### config.mk
export PLATFORM = asap7
export DESIGN_NAME = param_digit_counter
export DESIGN_NICKNAME = d
export VERILOG_FILES = /design/src/rtl/param_digit_counter_pkg.sv /design/src/rtl/param_digit_counter_digit_cell.sv /design/src/rtl/param_digit_counter.sv
export SDC_FILE = /design/constraint.sdc
export NUM_CORES = 1
export LEC_CHECK = 0
export ABC_AREA = 1
export BUFFER_PORTS_ARGS = -buffer_cell BUFx2_ASAP7_75t_R
export CAP_MARGIN = 20
export CORE_MARGIN = 1
export CORE_UTILIZATION = 55
export CORNER = BC
export DETAILED_ROUTE_END_ITERATION = 6
export MAX_ROUTING_LAYER = M5
export PLACE_DENSITY = 0.8
export SKIP_LAST_GASP = 1
export SYNTH_ARGS = -nofsm -noshare
export SYNTH_HDL_FRONTEND = slang
export SYNTH_SLANG_ARGS = --single-unit
### constraint.sdc
# times in ps, capacitances in fF
create_clock -name clk -period 508 [get_ports clk]
set_clock_uncertainty 10 [all_clocks]
set_input_delay 0 -clock clk [delete_from_list [all_inputs] [get_ports clk]]
set_output_delay 0 -clock clk [all_outputs]
set_load 2 [all_outputs]
### src/rtl/param_digit_counter_pkg.sv
// Shared constants and helpers for the cascaded digit counter.
package param_digit_counter_pkg;

    localparam int unsigned DIGIT_W = 4;

    typedef enum logic {
        DIR_UP   = 1'b0,
        DIR_DOWN = 1'b1
    } dir_e;

    // Saturate an out-of-range nibble to the largest legal digit.
    function automatic logic [DIGIT_W-1:0] clamp_digit(input logic [DIGIT_W-1:0] d,
                                                       input int unsigned radix);
        if (32'(d) >= radix) begin
            return DIGIT_W'(radix - 1);
        end
        return d;
    endfunction

endpackage

### src/rtl/param_digit_counter_digit_cell.sv
// One counter digit: registered value, wrap on inc/dec, ripple carry/borrow, clamped load.
module digit_cell
    import param_digit_counter_pkg::*;
#(
    parameter int unsigned RADIX = 10
) (
    input  logic               clk,
    input  logic               rst,
    input  logic               load,
    input  logic [DIGIT_W-1:0] load_digit,
    input  logic               cin,
    input  dir_e               dir,
    output logic [DIGIT_W-1:0] value,
    output logic               cout_c
);

    localparam logic [DIGIT_W-1:0] MAX = DIGIT_W'(RADIX - 1);

    // Pass the step upward when this digit is about to wrap in the current direction.
    assign cout_c = cin & ((dir == DIR_UP) ? (value == MAX) : (value == '0));

    always_ff @(posedge clk) begin
        if (rst) begin
            value <= '0;
        end else if (load) begin
            value <= clamp_digit(load_digit, RADIX);
        end else if (cin) begin
            if (dir == DIR_UP) begin
                value <= (value == MAX) ? '0 : value + DIGIT_W'(1);
            end else begin
                value <= (value == '0) ? MAX : value - DIGIT_W'(1);
            end
        end
    end

endmodule

### src/rtl/param_digit_counter.sv
// Prescaled up/down counter of DIGITS cascaded radix-RADIX digits with load and wrap pulse.
module param_digit_counter
    import param_digit_counter_pkg::*;
#(
    parameter int unsigned DIGITS = 4,
    parameter int unsigned RADIX  = 10,
    parameter int unsigned DIV    = 4
) (
    input  logic                        clk,
    input  logic                        rst,
    input  logic                        en,
    input  logic                        sel,
    input  logic                        load,
    input  logic [DIGIT_W*DIGITS-1:0]   load_value,
    output logic [DIGIT_W*DIGITS-1:0]   digits,
    output logic                        tick,
    output logic                        carry_out
);

    localparam int unsigned PRE_W = (DIV > 1) ? $clog2(DIV) : 1;
    localparam logic [PRE_W-1:0] PRE_MAX = PRE_W'(DIV - 1);

    logic [PRE_W-1:0] pre;
    logic             step_c;
    logic [DIGITS:0]  chain;

    assign step_c   = en & ~load & (pre == PRE_MAX);
    assign chain[0] = step_c;

    // Prescaler: counts enabled cycles, cleared by load so the next step is a full DIV away.
    always_ff @(posedge clk) begin
        if (rst) begin
            pre <= '0;
        end else if (load) begin
            pre <= '0;
        end else if (en) begin
            pre <= (pre == PRE_MAX) ? '0 : pre + PRE_W'(1);
        end
    end

    always_ff @(posedge clk) begin
        if (rst) begin
            tick      <= 1'b0;
            carry_out <= 1'b0;
        end else begin
            tick      <= step_c;
            carry_out <= chain[DIGITS];
        end
    end

    for (genvar i = 0; i < DIGITS; i++) begin : g_digit
        digit_cell #(
            .RADIX(RADIX)
        ) u_cell (
            .clk        (clk),
            .rst        (rst),
            .load       (load),
            .load_digit (load_value[i*DIGIT_W +: DIGIT_W]),
            .cin        (chain[i]),
            .dir        (dir_e'(sel)),
            .value      (digits[i*DIGIT_W +: DIGIT_W]),
            .cout_c     (chain[i+1])
        );
    end

endmodule
-- After elaboration in Yosys (flattened, before gate mapping)
Index checks and enable logic that the tools add are counted.
- RAM bits: 0
- word-level logic and storage cells: 86
- ROM bits: 0
- register bits after elaboration: 20
- memories: 0
- latch bits: 0
- input port bits: 21
- reductions and logical operators: 9
- shift-type cells: 0
- multiply operators: 0
- div/mod/pow operators: 0
- $lt $le $gt $ge: 4
- bitwise logic cells: 7
- eq/ne operators: 5
- multiplexer cells: 45
- $add $sub $neg: 9
- operators by type and width (operator ; number):
    4-bit 2-to-1 mux ; 28
    4-bit by 1-bit adder with 4-bit output (second input constant) ; 4
    4-bit equality test (second input constant) ; 4
    4-bit greater-or-equal comparator (second input constant) ; 4
    4-bit logical NOT ; 4
    1-bit 2-to-1 mux ; 16
    4-bit by 1-bit subtractor with 4-bit output (second input constant) ; 4
    2-bit nonzero test ; 4
    1-bit AND ; 6
    2-bit by 1-bit adder with 2-bit output (second input constant) ; 1
    2-bit equality test (second input constant) ; 1
    2-bit 2-to-1 mux ; 1
    2-bit OR reduction ; 1
    1-bit NOT ; 1

-- Depth between registers and ports, before layout
Gate-level depths: netlist of the first run.
- word-level depth: 8
- gate-level depth with buffers: 10
- gate-level depth less buffers: 9

-- Hierarchy
From an unflattened synthesis of the first run, not the netlist that was laid out.
- cells, all modules: 266
- area total of the unflattened synthesis: 33.111 sq um
- by module, submodules not included (module ; cells an instance ; times used ; area an instance (sq um)):
    digit_cell ; 61 ; 4 ; 7.596
    param_digit_counter ; 22 ; 1 ; 2.726

-- Least setup slack after synthesis of the first run
No wires, ideal clock.
- path kind: register to register
- start: register g_digit[0].u_cell.value[0]
- end: register g_digit[3].u_cell.value[3]
- slack: 306.6 ps
- stages on the path, launching flop included: 10
- arrival time: 176.1 ps
- required time: 482.7 ps
- library setup time: 15.3 ps
- period minus slack after synthesis: 201.4 ps
- cells stage by stage: DFFHQNx1 NAND2x2 NOR2x2 NAND2x2 AOI21x1 NAND2x2 OAI21x1 INVx3 NOR2x1 NOR2x2
- word-level cells in the longest chain between the ends: 6
- elaborated cells between the ends (all ways): 7
- those cells by class: 1 x eq/ne; 1 x mux; 3 x bitwise; 2 x reduce/logical
- RTL lines (what ; RTL line ; RTL):
    start: declaration ; param_digit_counter_digit_cell.sv:13 ; output logic [DIGIT_W-1:0] value,
    start signal: assignment ; param_digit_counter_digit_cell.sv:26 ; value <= clamp_digit(load_digit, RADIX);
    start signal: assignment ; param_digit_counter_digit_cell.sv:29 ; value <= (value == MAX) ? '0 : value + DIGIT_W'(1);
    start signal: assignment ; param_digit_counter_digit_cell.sv:31 ; value <= (value == '0) ? MAX : value - DIGIT_W'(1);
    4-bit equality test / 4-bit logical NOT (equally long branches) ; param_digit_counter_digit_cell.sv:20 ; assign cout_c = cin & ((dir == DIR_UP) ? (value == MAX) : (value == '0));
    1-bit 2-to-1 mux * ; param_digit_counter_digit_cell.sv:20 ;
    1-bit AND * (3 in series) ; param_digit_counter_digit_cell.sv:20 ;
    2-bit nonzero test (no line) * ; n/a ;
    end signal: assignment ; param_digit_counter_digit_cell.sv:26 ;
    end signal: assignment ; param_digit_counter_digit_cell.sv:29 ;
    end signal: assignment ; param_digit_counter_digit_cell.sv:31 ;
    end: declaration ; param_digit_counter_digit_cell.sv:13 ;
Every way passes the cells marked *; elsewhere a longest branch is shown, timed or not.
A chain may end at the register's enable or synchronous reset.

-- Worst setup path after layout of the first run
- start: register g_digit[1].u_cell.value[0]
- end: register g_digit[3].u_cell.value[3]
- word-level cells in the longest chain between the ends: 5
- elaborated cells between the ends (all ways): 6
- those cells by class: 1 x eq/ne; 1 x mux; 2 x bitwise; 2 x reduce/logical
- RTL lines (what ; RTL line):
    start: declaration ; param_digit_counter_digit_cell.sv:13
    start signal: assignment ; param_digit_counter_digit_cell.sv:26
    start signal: assignment ; param_digit_counter_digit_cell.sv:29
    start signal: assignment ; param_digit_counter_digit_cell.sv:31
    4-bit equality test / 4-bit logical NOT (equally long branches) ; param_digit_counter_digit_cell.sv:20
    1-bit 2-to-1 mux * ; param_digit_counter_digit_cell.sv:20
    1-bit AND * (2 in series) ; param_digit_counter_digit_cell.sv:20
    2-bit nonzero test (no line) * ; n/a
Marks and branches as above.

==> impl_metrics.py, run 1 <==
metrics = {
    "run_status": {
        "run_status": "finished, final reports clean",
    },
    "floorplan": {
        "start_util_pct": 57.2,
        "die_area_um2": 85.4,
        "rows": 26,
        "die_h_um": 9.24,
        "dieWidth_um": 9.24,
        "ios": 39,
        "fp.coreArea_um2": 50.4,
    },
    "clock_tree": {
        "cts_tree": "built",
        "cts-root-buf": "BUFx2",
        "cts_buffer_depth": 2,
        "ctsHtreeMaxLevel": 1,
        "path_clk_slew_ps": 25,
        "clock_sinks": 20,
        "cts_buffers": 3,
        "clkLatencyLatePin_ps": 34,
    },
    "finish": {
        "nets": 347,
        "layout-drive-gt1-share_pct": 39.8,
        "fin_util_pct": 69.8,
        "syn_to_final_growth_pct": 22.1,
        "fin_cells": 376,
        "stdcell_area_um2": 35.2,
        "diodes": 0,
    },
    "sta": {
        "fin_crit_sh_pct": 43.0,
        "fmax_ghz": 4.58,
        "max_slew_margin_pct": 73.0,
        "drv_slew": 0,
        "worstMarginPinSlew_ps": 86.6,
        "rsz0062_at_grt": "no",
        "setup_viol": 0,
        "period_minus_slack_ps": 218,
        "finalHoldViolations": 0,
        "fin_tns_setup_ps": 0,
    },
    "detailed_routing": {
        "vias": 2210,
        "viasPerCell": 5.88,
        "ant_nets": 0,
        "wirelength_um": 531,
        "drtIter0Drc": 15,
        "post_drt_wl_per_cell_um": 1.41,
        "dr.pass1.iters": 3,
        "drcViolationCount": 0,
    },
    "synthesis": {
        "syn-mean-instance-area_um2": 0.113,
        "syn_nets": 275,
        "seq_area_frac_synth_pct": 20.2,
        "ys_warn_count": 1,
        "netlist_instances": 254,
        "netlist_area_um2": 28.8,
        "ys_ff_latch": 20,
        "synth_cell_types": 30,
    },
    "global_routing": {
        "grt_pass1_vias": 2215,
        "m2_usage_pct": 17.9,
        "busiest_layer": "M2",
        "grt_max_degree": 24,
        "gr-usage-m4_pct": 1.57,
        "grt_pass1_wl_um": 931,
        "grt-ovfl-total": 0,
        "grt.total_usage_pct": 10.5,
        "gr-usage-m3_pct": 17.2,
    },
    "worst_setup_path": {
        "crit_arrival_ps": 234,
        "slowest_delay_ps": 60,
        "reg2regPathDepth": 9,
        "rr_endpoint": "g_digit[3].u_cell.value[3]$_SDFFE_PP0P_",
        "crit_slowest_cell": "DFFHQNx1",
        "cp-end-kind": "flip-flop",
        "crit_type": "reg2reg",
        "required_ps": 524,
        "reg2reg_from": "g_digit[1].u_cell.value[0]$_SDFFE_PP0P_",
        "worstSetupStartpointType": "flip-flop",
        "r2r_slack_ps": 290,
        "critical_path.max_fanout": 6,
        "path_cells": "NAND2x2 > NOR2x2 > NAND2x1 > AOI21x1 > NAND2x2 > OAI21x1 > INVx3 > NOR2x1 > NOR2x2",
    },
    "pwr": {
        "p_per_area_mw_per_mm2": 4920,
        "ir_drop_mv": 1.06,
        "p_leak_nw": 20.5,
    },
    "place": {
        "place_congestion": 0.602,
        "portBuffers": 38,
        "place_inst": 333,
        "place_area_um2": 32.0,
        "hpwlAfterDp_um": 420,
    },
    "worst_hold_path": {
        "min_path_cells": 5,
        "hold_end": "g_digit[1].u_cell.value[2]$_SDFFE_PP0P_",
        "min_from": "load_value[6]",
        "hp-class": "in2reg",
    },
    "flow_run": {
        "maxCapViolations": 0,
    },
}
## cells by family after synthesis
| logic type | Yosys count | share of synthesized area (%) |
|---|---|---|
| flip-flops | 20 | 20.2 |
| AND/OR/NAND/NOR | 92 | 32.6 |
| AO/OA/AOI/OAI | 84 | 32.5 |
| buffers and inverters | 50 | 10.2 |
| XOR/XNOR | 8 | 4.45 |
## cells in the mapped netlist, drive strengths merged
cell type	n	area (um^2)
AND2	5	0.437
AND3	4	0.350
AND4	3	0.306
AO21	15	1.31
AO221	1	0.146
AOI21	28	3.27
AOI211	1	0.175
AOI22	3	0.437
BUF	11	1.06
DFFHQN	20	5.83
INV	39	1.88
NAND2	35	3.41
NAND3	5	0.802
NOR2	34	3.27
NOR3	4	0.642
OA21	13	1.33
OA211	1	0.117
OAI21	21	2.45
OAI22	1	0.146
OR2	2	0.175
XOR2	8	1.28
## per-stage QoR
stage                     setup slack [ps]  total power, mW  hold slack [ps]
after floorplan                        307            0.132            -5.97
after CTS                              291            0.174            0.298
final                                  290            0.173             1.04
after global placement                 268            0.142             11.2
after global routing                   282            0.179             2.37
after detailed placement               265            0.143             11.5
## metal layers
metal	vias to the layer above	wire [um]	part of all wire (%)
M7	-	0	0
M6	0	0	0
M5	0	14	2.6
M4	19	32	6.0
M3	85	269	51
M2	1143	215	40
M1	963	-	-
## area by class of cell
type | count | area [um^2]
clock buffer | 3 | 0.219
fill | 295 | 15.2
sequential | 20 | 5.83
timing repair buffer | 78 | 5.69
tap | 52 | 1.52
inverter | 39 | 1.88
multi-input combinational | 184 | 20.0
## where the power goes
| group | switching (mW) | internal (mW) |
|---|---|---|
| Combinational | 0.0439 | 0.0342 |
| Clock | 0.0177 | 0.00811 |
| Sequential | 0.00621 | 0.0631 |
## what timing repair did
item                      4_1_cts  5_1_grt
setup buffers                   0        0
hold buffers                   40        0
resized for setup               0        0
hold endpoints to repair       20        0
## worst max path at each step
| stage | startpoint | to | slack (ps) | cells after the start |
|---|---|---|---|---|
| finish | g_digit[1].u_cell.value[0]$_SDFFE_PP0P_ | g_digit[3].u_cell.value[3]$_SDFFE_PP0P_ | 290 | 9 |
| CTS | g_digit[1].u_cell.value[0]$_SDFFE_PP0P_ | g_digit[3].u_cell.value[3]$_SDFFE_PP0P_ | 291 | 9 |
| detailed placement | load | g_digit[3].u_cell.value[3]$_SDFFE_PP0P_ | 265 | 9 |
| global route | g_digit[1].u_cell.value[0]$_SDFFE_PP0P_ | g_digit[3].u_cell.value[3]$_SDFFE_PP0P_ | 282 | 9 |
| global placement | load | g_digit[3].u_cell.value[3]$_SDFFE_PP0P_ | 268 | 9 |
| floorplan | g_digit[0].u_cell.value[0]$_SDFFE_PP0P_ | g_digit[3].u_cell.value[3]$_SDFFE_PP0P_ | 307 | 9 |
## layout by cell type (no fill, tap or decap), drive strengths merged, types with 8 or more instances in the layout
| cell | n |
|---|---|
| NOR2 | 34 |
| NAND2 | 35 |
| AO21 | 15 |
| OA21 | 13 |
| OAI21 | 21 |
| XOR2 | 8 |
| BUF | 81 |
| AOI21 | 28 |
| DFFHQN | 20 |
| INV | 39 |
## critical path, delay by kind of cell, from the launching register on
family / cells / cell delay (ps)
flip-flops: 1 / 60
AO/OA/AOI/OAI: 2 / 34
AND/OR/NAND/NOR: 6 / 90
buffers and inverters: 1 / 14
## sequential cells by signal, indices dropped and copies added (netlist names)
name and flops:
carry_out 1, pre 2, g_digit.u_cell.value 16, tick 1
Note: power is estimated with default switching activity, not from simulation.
==> run 2, diff against run 1 <==
==> constraint.sdc (replaced) <==
# times in ps, capacitances in fF
create_clock -name clk -period 220 [get_ports clk]
set_clock_uncertainty 10 [all_clocks]
set_input_delay 0 -clock clk [delete_from_list [all_inputs] [get_ports clk]]
set_output_delay 0 -clock clk [all_outputs]
set_load 2 [all_outputs]
==> run 2 against run 1 <==
Routed wire length grew 12%. Utilization grew 2.7 points. Cell count grew 4.5%. Clock power grew 150%. Sequential power grew 130%. Combinational power grew 140%. Design area grew 3.9%. Count of clock-buffer cells in the layout is the same. Worst setup slack lost 280 ps. Global-route usage grew 0.93 points. Sequential share of layout area shrank 0.58 points. Via count grew 9.4%.
==> impl_metrics.py, run 2 (synthesis gave the netlist of run 1 again) <==
metrics = {
    "place": {
        "place_area_um2": 32.7,
        "place_inst": 341,
        "hpwlAfterDp_um": 428,
        "place_congestion": 0.618,
        "portBuffers": 38,
    },
    "detailed_routing": {
        "wirelength_um": 593,
        "wl_m3_um": 296,
        "post_drt_wl_per_cell_um": 1.51,
        "ant_nets": 0,
        "drcViolationCount": 0,
        "vias": 2418,
        "dr.pass1.iters": 4,
        "viasPerCell": 6.15,
        "wl_m2_um": 238,
        "m4WireLength_um": 42,
        "drtIter0Drc": 22,
    },
    "global_routing": {
        "grt_pass1_wl_um": 1000,
        "grt.total_usage_pct": 11.4,
        "grt-ovfl-total": 0,
        "grt_max_degree": 23,
        "grt_pass1_vias": 2367,
    },
    "worst_setup_path": {
        "crit_type": "reg2reg",
        "crit_buf_inv": 2,
        "crit_slowest_cell": "DFFHQNx1",
        "slowest_delay_ps": 54,
        "worstSetupStartpointType": "flip-flop",
        "required_ps": 239,
        "critical_path.max_fanout": 7,
        "cp-end-kind": "flip-flop",
        "crit_family": "simple AND/OR/NAND/NOR gates",
        "path_cells": "NAND2x2 > NOR2x2 > NAND2x2 > AOI21x1 > BUFx3 > NOR2x1 > NAND2x1 > AOI21x1 > BUFx2",
        "r2r_slack_ps": 7,
        "crit_arrival_ps": 232,
    },
    "worst_hold_path": {
        "hp-class": "in2reg",
    },
    "finish": {
        "layout-drive-gt1-share_pct": 43.1,
        "final_common_cell": "BUFx2",
        "diodes": 0,
        "multiInputGateArea_um2": 20.0,
        "top_regs": "g_digit.u_cell.value x16, pre x2",
        "largest_register_ffs": 16,
        "stdcell_area_um2": 36.6,
        "top_register": "g_digit.u_cell.value",
        "syn_to_final_growth_pct": 26.8,
        "nets": 364,
        "fin_cells": 393,
        "final_cell_mix": "BUFx2 (90), INVx1 (31), NOR2x1 (29), NAND2x1 (29), AOI21x1 (28)",
        "final-seq-area_um2": 5.85,
        "fillers": 294,
    },
    "clock_tree": {
        "clock_sinks": 20,
        "cts_buffers": 3,
        "clkLatencyLatePin_ps": 35,
        "cts-root-buf": "BUFx2",
        "path_clk_slew_ps": 25,
        "cts_buffer_depth": 2,
        "ctsHtreeMaxLevel": 1,
        "cts_tree": "built",
    },
    "pwr": {
        "ir_drop_mv": 2.60,
        "p_leak_nw": 21.6,
        "p_per_area_mw_per_mm2": 11300,
        "p_total_mw": 0.413,
    },
    "sta": {
        "drv_slew": 0,
        "rsz0062_at_grt": "no",
        "hold_slack_ps": 3.23,
        "fin_tns_setup_ps": 0,
        "fmax_ghz": 4.70,
        "setup_viol": 0,
        "worstMarginPinSlew_ps": 63.8,
        "fin_crit_sh_pct": 96.7,
        "finalHoldViolations": 0,
        "period_minus_slack_ps": 213,
        "max_slew_margin_pct": 80.0,
    },
    "run_status": {
        "run_status": "finished, final reports clean",
    },
    "floorplan": {
        "die_area_um2": 85.4,
        "fp.coreArea_um2": 50.4,
        "die_h_um": 9.24,
        "rows": 26,
        "start_util_pct": 57.2,
        "ios": 39,
        "dieWidth_um": 9.24,
    },
    "flow_run": {
        "maxCapViolations": 0,
    },
}
run 2: cell types whose count changed in the layout (fill, tap and decap cells not counted):
cell | before | now
BUFx2 | 81 | 90
BUFx3 | 0 | 8
DFFHQNx1 | 20 | 19
DFFHQNx2 | 0 | 1
run 2: area by class of cell:
class / count / area share, %
Inverter: 39 / 5.15
Multi-Input combinational cell: 184 / 54.8
Sequential cell: 20 / 16.0
Timing Repair Buffer: 95 / 19.3
Tap cell: 52 / 4.15
Clock buffer: 3 / 0.598
run 2: worst paths after layout:
kind                            cells past startpoint                                      end                                     from
worst min register to register                      2                      pre[1]$_SDFFE_PP0P_                      pre[1]$_SDFFE_PP0P_
worst max register to register                      9  g_digit[1].u_cell.value[3]$_SDFFE_PP0P_  g_digit[0].u_cell.value[1]$_SDFFE_PP0P_
worst max-delay path                                9  g_digit[1].u_cell.value[3]$_SDFFE_PP0P_  g_digit[0].u_cell.value[1]$_SDFFE_PP0P_
worst min-delay path                                6  g_digit[3].u_cell.value[3]$_SDFFE_PP0P_                           load_value[15]
run 2: metrics by stage:
stage          setup slack [ps]  utilization [%]
2_1_floorplan              18.6                -
3_3_place_gp               13.5             65.0
3_5_place_dp               10.9             65.0
4_1_cts                    7.49             72.5
5_1_grt                   0.396             72.5
6_report                   7.31             72.5
run 2: worst min-delay path, delay by kind of cell:
kind            cells  cell delay (ps)
simple gates        3               29
buf+inv             2               24
compound gates      1                8
run 2: layer usage:
| metal | up-vias | global-route usage, % | share of wire, % |
|---|---|---|---|
| M3 | 115 | 18.9 | 50 |
| M4 | 23 | 1.71 | 7.1 |
| M5 | 0 | 2.19 | 2.7 |
| M1 | 997 | - | - |
| M2 | 1283 | 19.4 | 40 |
| M6 | 0 | - | 0 |
| M7 | - | - | 0 |
run 2: timing repair:
item                                   4_1_cts  5_1_grt
setup endpoints to repair                    0        1
endpoints found under the hold margin       19        0
hold buffers                                49        0
setup buffers                                0        0
gates resized for setup                      0        1
run 2: power breakdown:
group / internal, mW / total [mW] / switching, mW
Sequential: 0.146 / 0.159 / 0.0136
Combinational: 0.0850 / 0.190 / 0.105
Clock: 0.0188 / 0.0635 / 0.0447
==> run 3, diff against run 2 <==
--- a/config.mk
+++ b/config.mk
@@ -11,6 +11,7 @@
 export CORE_MARGIN = 1
 export CORE_UTILIZATION = 55
 export CORNER = BC
+export CTS_BUF_LIST = BUFx4_ASAP7_75t_R BUFx8_ASAP7_75t_R
 export DETAILED_ROUTE_END_ITERATION = 6
 export MAX_ROUTING_LAYER = M5
 export PLACE_DENSITY = 0.8
==> run 3 against run 2 <==
Critical path depth is the same. Hold slack worse by 1.4 ps. First-iteration DRC count rose by 18%. Cell count grew 1.5%. Utilization is 1.0 points higher. Highest routed layer unchanged. Critical endpoint unchanged. Sequential share of layout area down 0.23 points. Via count grew 1.3%. Critical path type unchanged. Routed wire length increased by 0.17%.
==> impl_metrics.py, run 3 (synthesis gave the netlist of run 1 again) <==
metrics = {
    "detailed_routing": {
        "wirelength_um": 594,
        "ant_nets": 0,
        "drcViolationCount": 0,
        "wl_m2_um": 239,
        "m4WireLength_um": 40,
        "vias": 2449,
        "dr.pass1.iters": 4,
        "drtIter0Drc": 26,
        "viasPerCell": 6.14,
        "post_drt_wl_per_cell_um": 1.49,
        "wl_m3_um": 296,
    },
    "worst_setup_path": {
        "crit_arrival_ps": 235,
        "crit_start": "g_digit[0].u_cell.value[0]$_SDFFE_PP0P_",
        "cp-end-kind": "flip-flop",
        "critical_path.max_fanout": 7,
        "r2r_slack_ps": 8,
        "required_ps": 243,
        "worstSetupStartpointType": "flip-flop",
        "reg2reg_from": "g_digit[0].u_cell.value[0]$_SDFFE_PP0P_",
        "crit_type": "reg2reg",
    },
    "sta": {
        "period_minus_slack_ps": 212,
        "fin_crit_sh_pct": 96.5,
        "max_slew_margin_pct": 80.2,
        "fin_tns_setup_ps": 0,
        "worstMarginPinSlew_ps": 63.3,
        "fmax_ghz": 4.71,
        "drv_slew": 0,
        "hold_slack_ps": 1.87,
        "fin_ws_ps": 7.72,
        "finalHoldViolations": 0,
        "setup_viol": 0,
        "rsz0062_at_grt": "no",
    },
    "pwr": {
        "p_total_mw": 0.430,
        "p_switching_mw": 0.164,
        "p_leak_nw": 22.0,
        "p_clk_share_pct": 18.1,
        "p_per_area_mw_per_mm2": 11600,
        "swShare_pct": 38.1,
        "ir_drop_mv": 2.88,
        "intPower_mw": 0.266,
        "p_seq_share_pct": 37.1,
        "p_comb_share_pct": 44.7,
    },
    "place": {
        "portBuffers": 38,
        "place_ws_ps": 10.9,
        "place_congestion": 0.618,
        "hpwlAfterDp_um": 428,
    },
    "clock_tree": {
        "cts_buffers": 3,
        "postCtsSetupBuffers": 0,
        "ctsHtreeMaxLevel": 1,
        "clock_sinks": 20,
        "cts_buffer_depth": 2,
        "cts_tree": "built",
        "path_clk_slew_ps": 18,
        "cts-root-buf": "BUFx4",
        "clkLatencyLatePin_ps": 39,
    },
    "global_routing": {
        "grt_pass1_vias": 2365,
        "grt_pass1_wl_um": 1010,
        "grt.total_usage_pct": 11.5,
        "grt_max_degree": 23,
        "grt-ovfl-total": 0,
    },
    "finish": {
        "final_common_cell": "BUFx2",
        "top_register": "g_digit.u_cell.value",
        "top_regs": "g_digit.u_cell.value x16, pre x2",
        "layout-drive-gt1-share_pct": 44.1,
        "syn_to_final_growth_pct": 28.6,
        "largest_register_ffs": 16,
        "diodes": 0,
        "fin_util_pct": 73.5,
        "nets": 370,
        "final_cell_mix": "BUFx2 (93), INVx1 (31), NOR2x1 (29), NAND2x1 (29), AOI21x1 (28)",
    },
    "floorplan": {
        "die_area_um2": 85.4,
        "fp.coreArea_um2": 50.4,
        "ios": 39,
        "dieWidth_um": 9.24,
        "rows": 26,
        "die_h_um": 9.24,
        "start_util_pct": 57.2,
    },
    "worst_hold_path": {
        "min_from": "load_value[7]",
        "hp-class": "in2reg",
    },
    "run_status": {
        "run_status": "finished, final reports clean",
    },
    "flow_run": {
        "maxCapViolations": 0,
    },
}
-- run 3: final timing paths --
kind,endpoint,depth (start not counted)
worst min-delay path,g_digit[1].u_cell.value[3]$_SDFFE_PP0P_,6
worst max register to register,g_digit[1].u_cell.value[3]$_SDFFE_PP0P_,9
worst min register to register,pre[1]$_SDFFE_PP0P_,2
worst max-delay path,g_digit[1].u_cell.value[3]$_SDFFE_PP0P_,9
-- run 3: critical path: stages, from the launching register on --
cell and delay, ps:
DFFHQNx1 51, NAND2x2 23, NOR2x2 16, NAND2x2 10
AOI21x1 14, BUFx3 20, NOR2x1 25, NAND2x1 12
AOI21x1 9, BUFx2 15
-- run 3: what timing repair did --
item,CTS,global route
resized for setup,0,1
hold endpoints to repair,19,0
hold buffers,55,0
setup endpoints to repair,0,2
-- run 3: power groups by stage --
stage | Combinational (mW) | Sequential [mW] | Clock (mW)
6_report | 0.193 | 0.160 | 0.0780
5_1_grt | 0.200 | 0.160 | 0.0802
4_1_cts | 0.192 | 0.160 | 0.0768
3_5_place_dp | 0.169 | 0.164 | 0
3_3_place_gp | 0.168 | 0.164 | 0
2_1_floorplan | 0.146 | 0.160 | 0
-- run 3: stage by stage --
| step | instance area, um^2 | cells |
|---|---|---|
| finish | 37.1 | 399 |
| global placement | 32.7 | 341 |
| CTS | 37.1 | 399 |
| detailed placement | 32.7 | 341 |
| floorplan | 28.8 | 254 |
| global route | 37.1 | 399 |
-- run 3: layer usage --
layer	share of wire [%]	up-vias	global-route usage, %
M1	-	1009	-
M2	40	1302	19.6
M3	50	117	18.8
M4	6.7	21	1.57
M5	2.9	0	2.38
M6	0	0	-
M7	0	-	-
-- run 3: cell type report --
type	count	area (um^2)
Inverter	39	1.88
Multi-Input combinational cell	184	20.0
Fill cell	296	13.3
Timing Repair Buffer	101	7.48
Clock buffer	3	0.306
Tap cell	52	1.52
Sequential cell	20	5.85
